$ cat src/rtl/noc_out_port.sv
// ---------------------------------------------------------------------------
// noc_out_port
//
// Output-port stage of the 5-port NoC router. There is one instance per
// direction (N, S, E, W, L), placed directly downstream of the route logic.
// This stage does four things:
//   - owns the one-hot round-robin token that the route logic checks before
//     it grants a flit,
//   - registers the granted flit onto the outgoing link,
//   - tracks free space in the downstream buffer with a credit counter,
//   - flags protocol violations in a sticky error bit.
//
// Parameters
//   DEPTH        flit capacity of the downstream input buffer (1..15). This
//                is both the initial and the maximum credit count.
//
// Ports
//   clk          single clock; all state changes on the rising edge
//   rst_n        asynchronous, active-low reset
//   N/S/E/W/L_data_i  head flits of the five input buffers ([7:4] X, [3:0] Y)
//   port_select  source select: 000 N, 001 S, 010 E, 011 W, 100 L
//   port_enable  the route logic grants a flit to this port this cycle
//   credit_in    one-cycle pulse: the downstream buffer freed one slot
//   turn         one-hot round-robin token (10000 N ... 00001 L)
//   port_full    high when no credits remain
//   data_o       registered outgoing flit
//   valid_o      one-cycle strobe that qualifies data_o
//   credits      current credit count (for debug and verification)
//   err          sticky protocol-error flag
// ---------------------------------------------------------------------------
module noc_out_port #(
    parameter int DEPTH = 4
) (
    input  logic       clk,
    input  logic       rst_n,
    input  logic [7:0] N_data_i,
    input  logic [7:0] S_data_i,
    input  logic [7:0] E_data_i,
    input  logic [7:0] W_data_i,
    input  logic [7:0] L_data_i,
    input  logic [2:0] port_select,
    input  logic       port_enable,
    input  logic       credit_in,
    output logic [4:0] turn,
    output logic       port_full,
    output logic [7:0] data_o,
    output logic       valid_o,
    output logic [3:0] credits,
    output logic       err
);

    localparam logic [3:0] MAX_CREDITS = 4'(DEPTH);

    logic [3:0] count;
    logic [7:0] sel_data;
    logic       sel_legal;
    logic       send;
    logic       bad_grant;
    logic       overflow;

    assign credits   = count;
    assign port_full = (count == 4'd0);

    // Select the granted source. Codes 101..111 are not legal sources; for
    // those codes the mux output is zero and it is never captured.
    always_comb begin
        sel_data  = 8'h00;
        sel_legal = 1'b1;
        case (port_select)
            3'b000:  sel_data = N_data_i;
            3'b001:  sel_data = S_data_i;
            3'b010:  sel_data = E_data_i;
            3'b011:  sel_data = W_data_i;
            3'b100:  sel_data = L_data_i;
            default: sel_legal = 1'b0;
        endcase
    end

    // A send needs a grant, a free downstream slot and a legal source.
    // A grant that fails either of the last two conditions is a protocol
    // error. A credit returned while already at the maximum is also an
    // error, unless a send in the same cycle absorbs it.
    always_comb begin
        send      = port_enable && !port_full && sel_legal;
        bad_grant = port_enable && (port_full || !sel_legal);
        overflow  = credit_in && !send && (count == MAX_CREDITS);
    end

    // Register the link, the token and the credit count.
    // The token rotates right every cycle, whether or not a grant occurs, so
    // each source gets a slot once every five cycles. When a send and a
    // credit return happen in the same cycle, the count is unchanged.
    always_ff @(posedge clk or negedge rst_n) begin
        if (!rst_n) begin
            turn    <= 5'b10000;
            count   <= MAX_CREDITS;
            data_o  <= 8'h00;
            valid_o <= 1'b0;
            err     <= 1'b0;
        end else begin
            turn    <= {turn[0], turn[4:1]};
            valid_o <= send;
            if (send) begin
                data_o <= sel_data;
            end
            case ({send, credit_in})
                2'b10:   count <= count - 4'd1;
                2'b01:   if (count != MAX_CREDITS) count <= count + 4'd1;
                default: count <= count;
            endcase
            if (bad_grant || overflow) begin
                err <= 1'b1;
            end
        end
    end

endmodule

$ cat config.mk
export PLATFORM = asap7
export DESIGN_NAME = noc_out_port
export DESIGN_NICKNAME = d
export VERILOG_FILES = /design/src/rtl/noc_out_port.sv
export SDC_FILE = /design/constraint.sdc
export NUM_CORES = 1
export LEC_CHECK = 0
export BUFFER_PORTS_ARGS = -buffer_cell BUFx3_ASAP7_75t_R
export CORE_ASPECT_RATIO = 0.5
export CORE_MARGIN = 2.5
export CORE_UTILIZATION = 50
export CORNER = WC
export CTS_BUF_LIST = BUFx4_ASAP7_75t_R
export CTS_CLUSTER_DIAMETER = 50
export DETAILED_ROUTE_END_ITERATION = 8
export GPL_TIMING_DRIVEN = 0
export PLACE_DENSITY = 0.92
export SYNTH_ARGS = -nofsm -noshare
export SYNTH_HDL_FRONTEND = slang
export SYNTH_SLANG_ARGS = --single-unit
$ cat constraint.sdc
# times in ps, capacitances in fF
create_clock -name clk -period 611 [get_ports clk]
set_input_delay 91.65 -clock clk [delete_from_list [all_inputs] [get_ports clk]]
set_output_delay 91.65 -clock clk [all_outputs]
set_load 3 [all_outputs]
==> flow_summary.yaml, run 1 <==
timing:
  slew_headroom_pct: 73.1
  timing.setup.tns_ps: 0
  maxSlewViolCount: 0
  hold-worst-slack_ps: 16.4
  setup_viol: 0
  finClkSkew_ps: 4.56
  hold_viol: 0
  worst_pin_slew_ps: 86.0
  finalCritPeriodShare_pct: 87.1
  rsz0062_at_grt: "no"
  clock.fmax_ghz: 1.88
  layout_min_cycle_time_ps: 532
critical_path:
  cp-end-kind: "flop"
  required_ps: 659
  critPathMaxFanout: 10
  slowest_delay_ps: 96
  slowest_stage: "DFFASRHQNx1"
  crit_chain: "AND3x2 > AND2x6 > OR2x6 > BUFx12f > NAND2x1 > FAx1 > INVx1 > OR4x2 > AO21x1 > XNOR2x2"
  worstSetupPathType: "reg -> reg"
  cp-start-kind: "flop"
  arrival_ps: 580
layout:
  drive_above_1_share_pct: 50.9
  layout.nets: 273
  n_antenna_cell: 0
  syn2layout_area_growth_pct: 40.9
floorplan:
  core_area_sq_um: 35.0
  initial_core_util_pct: 53.9
  floorplan.die.height_um: 9.34
  rows: 15
  die_area_sq_um: 128
  ios: 67
  dieWidth_um: 13.7
power:
  powerDensity_mw_per_mm2: 4970
  leakagePower_nw: 294
  vdd_ir_drop_max_mv: 1.58
synth:
  ys_top_cells_by_area: "DFFASRHQNx1, AO22x1, AO21x1"
  synth_top_cell_by_area: "DFFASRHQNx1"
  synth_ff_type: "DFFASRHQNx1"
  yosys_register_bits: 19
  ys_types: 29
  yosysMostFrequentCell: "INVx1"
  ys_seq_area_share_pct: 38.2
  post_synth_inst_count: 137
  ys_warn_count: 1
  netlist_area_sq_um: 18.9
  netlist_top_cells_count: "INVx1, DFFASRHQNx1, AO21x1, AO22x1, OA21x2"
  syn_area_per_cell_sq_um: 0.138
  synth_top_area_share_pct: 38.2
  synthArstFlopShare_pct: 100
cts:
  root_buffer: "BUFx4"
  clockBufferDepth: 2
  cts_tree: "built"
  cts_sinks: 19
  cts_buffers: 3
  h-tree-depth: 1
  ctsHoldBuffers: 0
  cts_setup_buffers: 0
  clock_latency_ps: 74
  path_clk_slew_ps: 34
  cts_resized: 0
routing:
  dr.pass1.iters: 4
  drc: 0
  post_drt_wl_per_cell_um: 1.98
  totalWireLength_um: 502
  vias_per_cell: 6.27
  routed-via-count: 1592
  drt_iter0_drc: 34
  drtAntennaViolNets: 0
global_route:
  grt_start_max_net_pins: 20
  globalRouteOverflowTotal: 0
  gr-usage-all-layers_pct: 4.67
  grt_pass1_wl_um: 769
  first_global_vias: 1532
placed_design:
  hpwl_um: 450
  place.gp.congestion: 0.513
  io_buffers: 65
min_path:
  min_path_type: "in -> async"
status:
  outcome: "finished, final reports clean"
job:
  drv_cap: 0
-- per-layer routing --
metal	track usage, %	routed length, um
M7	0	0
M5	3.55	64
M6	0	0
M2	7.03	139
M3	8.54	214
M4	4.23	84
-- cell usage in the layout (no fill, tap or decap), types with 3 or more instances in the layout --
master and instances:
AND2x2 8, OA21x2 11, TIEHIx1 19, AO22x1 13, BUFx3 65, NAND2x1 3, DFFASRHQNx1 19, AO221x2 3
BUFx4 3, OA22x2 6, INVx1 26, OR2x2 4, AND3x1 8, AO21x1 13
-- kinds of logic after synthesis --
group | count (synthesis) | share of synthesized area (%)
adders and majority gates | 1 | 1.08
other | 1 | 0.232
DFF | 19 | 38.2
AOI/OAI and AO/OA | 49 | 30.4
xor gates and xnor gates | 2 | 1.70
buffers and inverters | 32 | 11.4
and+or+nand+nor | 33 | 17.1
-- flip-flops by register name (all words and copies together) (netlist names) --
| name | count |
|---|---|
| turn | 5 |
| data_o | 8 |
| valid_o | 1 |
| credits | 4 |
| err | 1 |
-- power breakdown --
| group | internal [W] | total [W] | leakage [nW] | switching (W) |
|---|---|---|---|---|
| Sequential | 0.0000363 | 0.0000405 | 44.2 | 0.00000412 |
| Combinational | 0.0000394 | 0.0000757 | 244 | 0.0000361 |
| Clock | 0.00000727 | 0.0000159 | 5.66 | 0.00000862 |
-- per-stage QoR --
step | area, sq um | util [%] | power [W] | setup WS, ps | cells
after floorplan | 19.7 | - | 0.0000932 | 94.1 | 155
after global routing | 26.6 | 76.0 | 0.000137 | 67.4 | 254
after CTS | 26.6 | 76.0 | 0.000133 | 82.1 | 254
after global placement | 26.2 | 74.9 | 0.000116 | 47.5 | 250
final | 26.6 | 76.0 | 0.000132 | 78.9 | 254
after detailed placement | 26.2 | 74.9 | 0.000118 | 38.6 | 250
-- final timing paths --
path	start	endpoint	slack (ps)	cells after the start
max	credits[0]	credits[3]	79	10
min	rst_n	err	16	1
max reg2reg	credits[0]	credits[3]	79	10
min reg2reg	turn[0]	turn[4]	72	1
max in group asynchronous	rst_n	credits[2]	542	1
min in group clk	port_enable	err	54	2
-- worst max-delay path: cells and delay by family, from the launching register on --
kind | cells | cell delay [ps]
and+or+nand+nor | 5 | 233
DFF | 1 | 96
buffers and inverters | 2 | 63
xor gates and xnor gates | 1 | 43
AOI/OAI and AO/OA | 1 | 37
adders and majority gates | 1 | 31
-- final cells by class --
class                      count  area (sq um)
clock inverter                 1        0.0583
clock buffer                   3         0.306
buffer                         5         0.860
timing repair buffer          65          5.69
sequential                    19          7.20
inverter                      27          1.28
multi-input combinational     85          9.48
tie                           19         0.831
tap                           30         0.875
fill                         205          8.41
(Power assumes the default switching activity.)
==> inputs of run 2 (changes only) <==
--- a/config.mk
+++ b/config.mk
@@ -5,6 +5,7 @@
 export SDC_FILE = /design/constraint.sdc
 export NUM_CORES = 1
 export LEC_CHECK = 0
+export ABC_AREA = 1
 export BUFFER_PORTS_ARGS = -buffer_cell BUFx3_ASAP7_75t_R
 export CORE_ASPECT_RATIO = 0.5
 export CORE_MARGIN = 2.5
@@ -14,7 +15,7 @@
 export CTS_CLUSTER_DIAMETER = 50
 export DETAILED_ROUTE_END_ITERATION = 8
 export GPL_TIMING_DRIVEN = 0
-export PLACE_DENSITY = 0.92
+export PLACE_DENSITY = 0.91
 export SYNTH_ARGS = -nofsm -noshare
 export SYNTH_HDL_FRONTEND = slang
 export SYNTH_SLANG_ARGS = --single-unit
==> run 2 against run 1 <==
Compared with the run above:
- cell count is 0.39% higher
- die area rose by 2.1%
- synthesized cell count stayed put
- wire length decreased by 1.6%
- power up 3.3%
- highest routed layer unchanged
- sequential power grew 3%
==> flow_summary.yaml, run 2 <==
synth:
  netlist_top_cells_count: "INVx1, DFFASRHQNx1, AOI221x1"
  syn_area_per_cell_sq_um: 0.143
  yosysMostFrequentCell: "INVx1"
  ys_warn_count: 1
  yosys_register_bits: 19
  ys_seq_area_share_pct: 36.8
  ys_types: 20
  synth_top_area_share_pct: 36.8
  post_synth_inst_count: 137
  netlist_area_sq_um: 19.6
  ys_top_cells_by_area: "DFFASRHQNx1, AOI221x1, INVx1"
  synth_top_cell_by_area: "DFFASRHQNx1"
  synth_ff_type: "DFFASRHQNx1"
  synthArstFlopShare_pct: 100
routing:
  dr.pass1.iters: 2
  totalWireLength_um: 494
  vias_per_cell: 6.04
  drtAntennaViolNets: 0
  wl_m2_um: 127
  wl_m4_um: 64
  drc: 0
  post_drt_wl_per_cell_um: 1.94
  maxUsedRoutingLayer: "M5"
  drt_iter0_drc: 7
  routed-via-count: 1541
  routed-wl-m3_um: 225
critical_path:
  slowest_delay_ps: 115
  cp-start-kind: "flop"
  arrival_ps: 548
  critical_path.most_common_cell: "OAI21x1"
  crit_chain: "NAND2x1 > OAI21x1 > OAI21x1 > FAx1 > INVx1 > OAI21x1 > NAND2x1 > OAI21x1 > NAND2x1"
  required_ps: 657
  cp-end-kind: "flop"
  slowest_stage: "DFFASRHQNx1"
  worstRegToRegCells: 9
  critPathMaxFanout: 6
  worstSetupPathType: "reg -> reg"
cts:
  ctsHoldBuffers: 0
  cts_buffers: 3
  cts_sinks: 19
  clockBufferDepth: 2
  h-tree-depth: 1
  clock_latency_ps: 74
  path_clk_slew_ps: 33
  cts_resized: 0
  cts_setup_buffers: 0
  cts_tree: "built"
  root_buffer: "BUFx4"
layout:
  layout.nets: 274
  syn2layout_area_growth_pct: 39.8
  top_register: "data_o"
  drive_above_1_share_pct: 37.3
  multiInputGateArea_sq_um: 10.1
  final_cell_mix: "BUFx3, INVx1, DFFASRHQNx1, TIEHIx1, AOI221x1"
  regArea_sq_um: 7.20
  n_antenna_cell: 0
  layout_commonest_cell: "BUFx3"
  largest_register_ffs: 8
  fillCellCount: 176
power:
  total_power_w: 0.000136
  vdd_ir_drop_max_mv: 1.88
  powerDensity_mw_per_mm2: 4980
  leakagePower_nw: 263
global_route:
  globalRouteOverflowTotal: 0
  grt_pass1_wl_um: 764
  gr-usage-all-layers_pct: 4.58
  grt_start_max_net_pins: 20
  first_global_vias: 1538
timing:
  rsz0062_at_grt: "no"
  timing.setup.tns_ps: 0
  worst_pin_slew_ps: 111
  setup_viol: 0
  finClkSkew_ps: 4.11
  hold_viol: 0
  finalCritPeriodShare_pct: 82.3
  slew_headroom_pct: 65.2
  layout_min_cycle_time_ps: 503
  hold-worst-slack_ps: 15.0
  clock.fmax_ghz: 1.99
  maxSlewViolCount: 0
placed_design:
  io_buffers: 66
  hpwl_um: 455
  place.gp.congestion: 0.518
job:
  drv_cap: 0
floorplan:
  core_area_sq_um: 35.6
  rows: 15
  initial_core_util_pct: 54.9
  dieWidth_um: 13.9
  ios: 67
  floorplan.die.height_um: 9.43
  die_area_sq_um: 131
min_path:
  min_path_type: "in -> async"
status:
  outcome: "finished, final reports clean"
[run 2: cell types whose count changed after synthesis, sizes merged, moves of 6 or more]
cell	change
AOI221	+16
NOR2	+14
AO21	-13
AO22	-13
OA21	-11
AND2	-9
INV	+9
AOI22	+8
OAI21	+7
NAND2	+6
OA22	-6
[run 2: per-stage QoR]
step	std cells	utilization, %	cell area, sq um	worst slack, ps
floorplan	155	-	20.4	144
global placement	251	75.8	27.0	115
detailed placement	251	75.8	27.0	108
CTS	255	76.8	27.4	107
global route	255	76.8	27.4	83.2
finish	255	76.8	27.4	108
[run 2: worst max-delay path: cells and delay by family, from the launching register on]
kind	cells	cell delay, ps
adder cells (fa/ha/maj)	1	62
AND/OR/NAND/NOR	3	103
buffers and inverters	1	60
flip-flops	1	115
AO/OA/AOI/OAI	4	134
[run 2: area by class of cell]
| class | count | area share [%] |
|---|---|---|
| Clock buffer | 3 | 1.12 |
| Multi-Input combinational cell | 74 | 36.8 |
| Tie cell | 19 | 3.04 |
| Sequential cell | 19 | 26.3 |
| Inverter | 36 | 5.80 |
| Tap cell | 30 | 3.19 |
| Buffer | 7 | 2.40 |
| Timing Repair Buffer | 66 | 21.1 |
| Clock inverter | 1 | 0.213 |
[run 2: metal layers]
metal / vias to the layer above / track usage, %
M4: 60 / 2.88
M6: 0 / 0
M1: 605 / -
M3: 115 / 9.09
M2: 761 / 6.69
M7: - / 0
M5: 0 / 4.13
[run 2: power breakdown]
group	total (W)	internal [W]	switching, W
clock network	0.0000160	0.00000728	0.00000872
logic	0.0000789	0.0000329	0.0000458
registers	0.0000416	0.0000352	0.00000633
[run 2: kinds of logic (layout without fill, tap and decap cells)]
logic type | Yosys count | count (layout) | share of synthesized area (%)
AND/OR/NAND/NOR | 35 | 35 | 18.9
flip-flops | 19 | 19 | 36.8
XOR/XNOR | 2 | 2 | 1.79
buffers and inverters | 43 | 113 | 11.5
AO/OA/AOI/OAI | 36 | 36 | 29.8
adder cells (fa/ha/maj) | 1 | 1 | 1.04
other | 1 | 19 | 0.223
[run 2: worst paths after layout]
path	startpoint	slack [ps]	endpoint
max reg2reg	credits[0]	108	credits[3]
max	credits[0]	108	credits[3]
max in group asynchronous	rst_n	538	credits[2]
min	rst_n	15	data_o[7]
min reg2reg	turn[4]	71	turn[3]
min in group clk	S_data_i[7]	48	data_o[7]
==> inputs of run 3 (changes only) <==
--- a/config.mk
+++ b/config.mk
@@ -5,7 +5,7 @@
 export SDC_FILE = /design/constraint.sdc
 export NUM_CORES = 1
 export LEC_CHECK = 0
-export ABC_AREA = 1
+export ABC_AREA = 0
 export BUFFER_PORTS_ARGS = -buffer_cell BUFx3_ASAP7_75t_R
 export CORE_ASPECT_RATIO = 0.5
 export CORE_MARGIN = 2.5
@@ -15,7 +15,7 @@
 export CTS_CLUSTER_DIAMETER = 50
 export DETAILED_ROUTE_END_ITERATION = 8
 export GPL_TIMING_DRIVEN = 0
-export PLACE_DENSITY = 0.91
+export PLACE_DENSITY = 0.92
 export SYNTH_ARGS = -nofsm -noshare
 export SYNTH_HDL_FRONTEND = slang
 export SYNTH_SLANG_ARGS = --single-unit
==> constraint.sdc (replaced) <==
# times in ps, capacitances in fF
create_clock -name clk -period 465 [get_ports clk]
set_input_delay 69.75 -clock clk [delete_from_list [all_inputs] [get_ports clk]]
set_output_delay 69.75 -clock clk [all_outputs]
set_load 3 [all_outputs]
==> run 3 against run 2 <==
Compared with the run above:
- the run now ends with negative setup slack unresolved
- sequential power rose by 28%
- core utilization barely moved
- clock skew barely moved
- first-iteration DRC count rose to 4.4 times the previous value
- sequential share of layout area rose by 0.48 points
- register-to-register slack got worse by 110 ps
- worst setup slack got worse by 110 ps
- clock-buffer cell count rose by 1
- wire length fell by 1.0%
- combinational power rose by 29%
- cell count rose by 1.2%
- non-clock buffer count rose by 1
- largest power group unchanged
==> flow_summary.yaml, run 3 (same netlist as run 1, synthesis figures left out) <==
critical_path:
  cp-start-kind: "flop"
  critPathMaxFanout: 3
  regToRegSetupSlack_ps: -3
  cp-end-kind: "flop"
  slowest_delay_ps: 102
  slowest_stage: "DFFASRHQNx1"
  worstSetupPathType: "reg -> reg"
  crit_chain: "AND3x4 > AND2x6 > OR2x6 > NAND2x2 > FAx1 > INVx1 > AND2x2 > NAND3x1 > AO21x1 > XNOR2x2"
  required_ps: 514
  arrival_ps: 517
status:
  violations: "negative setup slack"
  outcome: "complete, but fails checks"
power:
  vdd_ir_drop_max_mv: 2.06
  powerDensity_mw_per_mm2: 6650
  leakagePower_nw: 297
  total_power_w: 0.000179
routing:
  drtAntennaViolNets: 0
  wl_m2_um: 146
  routed-wl-m3_um: 200
  totalWireLength_um: 489
  post_drt_wl_per_cell_um: 1.90
  wl_m4_um: 91
  vias_per_cell: 6.11
  dr.pass1.iters: 4
  drt_iter0_drc: 31
  maxUsedRoutingLayer: "M5"
  drc: 0
  routed-via-count: 1577
timing:
  setup_viol: 1
  finalCritPeriodShare_pct: 101
  clock.fmax_ghz: 2.14
  maxSlewViolCount: 0
  worst_pin_slew_ps: 89.6
  rsz0062_at_grt: "yes"
  finClkSkew_ps: 4.13
  slew_headroom_pct: 72.0
  layout_min_cycle_time_ps: 468
  hold-worst-slack_ps: 19.6
  hold_viol: 0
  postLayoutSetupSlackWorst_ps: -3.15
floorplan:
  ios: 67
  dieWidth_um: 13.7
  core_area_sq_um: 35.0
  floorplan.die.height_um: 9.34
  die_area_sq_um: 128
  rows: 15
  initial_core_util_pct: 53.9
cts:
  cts_buffers: 3
  path_clk_slew_ps: 32
  clockBufferDepth: 2
  root_buffer: "BUFx4"
  clock_latency_ps: 73
  h-tree-depth: 1
  cts_sinks: 19
  cts_tree: "built"
  cts_resized: 0
layout:
  layout.nets: 277
  design_area_sq_um: 26.9
  syn2layout_area_growth_pct: 42.5
  n_antenna_cell: 0
  drive_above_1_share_pct: 52.2
  layout_commonest_cell: "BUFx3"
  top_register: "data_o"
  fin_util_pct: 76.8
  layout.cells.non_filler: 258
  largest_register_ffs: 8
  final_cell_mix: "BUFx3, INVx1, DFFASRHQNx1, TIEHIx1"
global_route:
  gr-usage-all-layers_pct: 4.60
  first_global_vias: 1497
  globalRouteOverflowTotal: 0
  grt_start_max_net_pins: 20
  grt_pass1_wl_um: 760
placed_design:
  hpwl_um: 434
  io_buffers: 65
  place.gp.congestion: 0.517
  dp.cells: 250
  placed_cell_area_sq_um: 26.4
job:
  drv_cap: 0
min_path:
  min_path_type: "in -> async"
## run 3: cell types whose count changed in the layout (fill, tap and decap cells not counted), sizes merged, moves of 6 or more
cell / previous run / this run
AOI221: 16 / 0
NOR2: 15 / 1
AO21: 0 / 13
AO22: 0 / 13
OA21: 0 / 11
INV: 37 / 27
AND2: 0 / 9
AOI22: 8 / 0
OAI21: 7 / 0
NAND2: 9 / 3
OA22: 0 / 6
## run 3: cell type report
class                      count  area, sq um
multi-input combinational     85         9.64
fill                         186         8.11
sequential                    19         7.20
timing repair buffer          70         6.05
inverter                      27         1.28
tap                           30        0.875
tie                           19        0.831
buffer                         4        0.598
clock buffer                   4        0.408
## run 3: what timing repair did
item / 4_1_cts / 5_1_grt
setup buffers: 4 / 0
endpoints found under the setup margin: 3 / 2
hold buffers: 1 / 0
hold endpoints to repair: 17 / 0
pin swaps: 3 / 2
## run 3: worst paths after layout
path	depth (start not counted)	end	from
max	10	credits[3]	credits[1]
min	2	turn[0]	rst_n
max reg2reg	10	credits[3]	credits[1]
min reg2reg	1	turn[3]	turn[4]
max in group asynchronous	2	credits[2]	rst_n
min in group clk	2	err	port_enable
## run 3: power breakdown
group          internal (W)  switching (W)
logic             0.0000539      0.0000482
registers         0.0000477     0.00000561
clock network     0.0000121      0.0000110
## run 3: metrics by stage
stage / setup TNS [ps] / setup slack, ps
5_1_grt: -24.1 / -14.3
2_1_floorplan: -52.3 / -36.4
3_3_place_gp: -145 / -67.1
6_report: -3.15 / -3.15
3_5_place_dp: -161 / -71.4
4_1_cts: -3.41 / -3.41
## run 3: critical path, delay by kind of cell (launching register included)
kind	cells	cell delay, ps
buf+inv	1	31
simple gates	6	207
xor+xnor	1	43
fa+ha+maj	1	26
flops	1	102
compound gates	1	35
## run 3: routing by layer
metal | vias up | GRT usage (%)
M1 | 636 | -
M2 | 791 | 7.66
M3 | 114 | 7.95
M4 | 36 | 4.56
M5 | 0 | 2.82
M6 | 0 | 0
M7 | - | 0
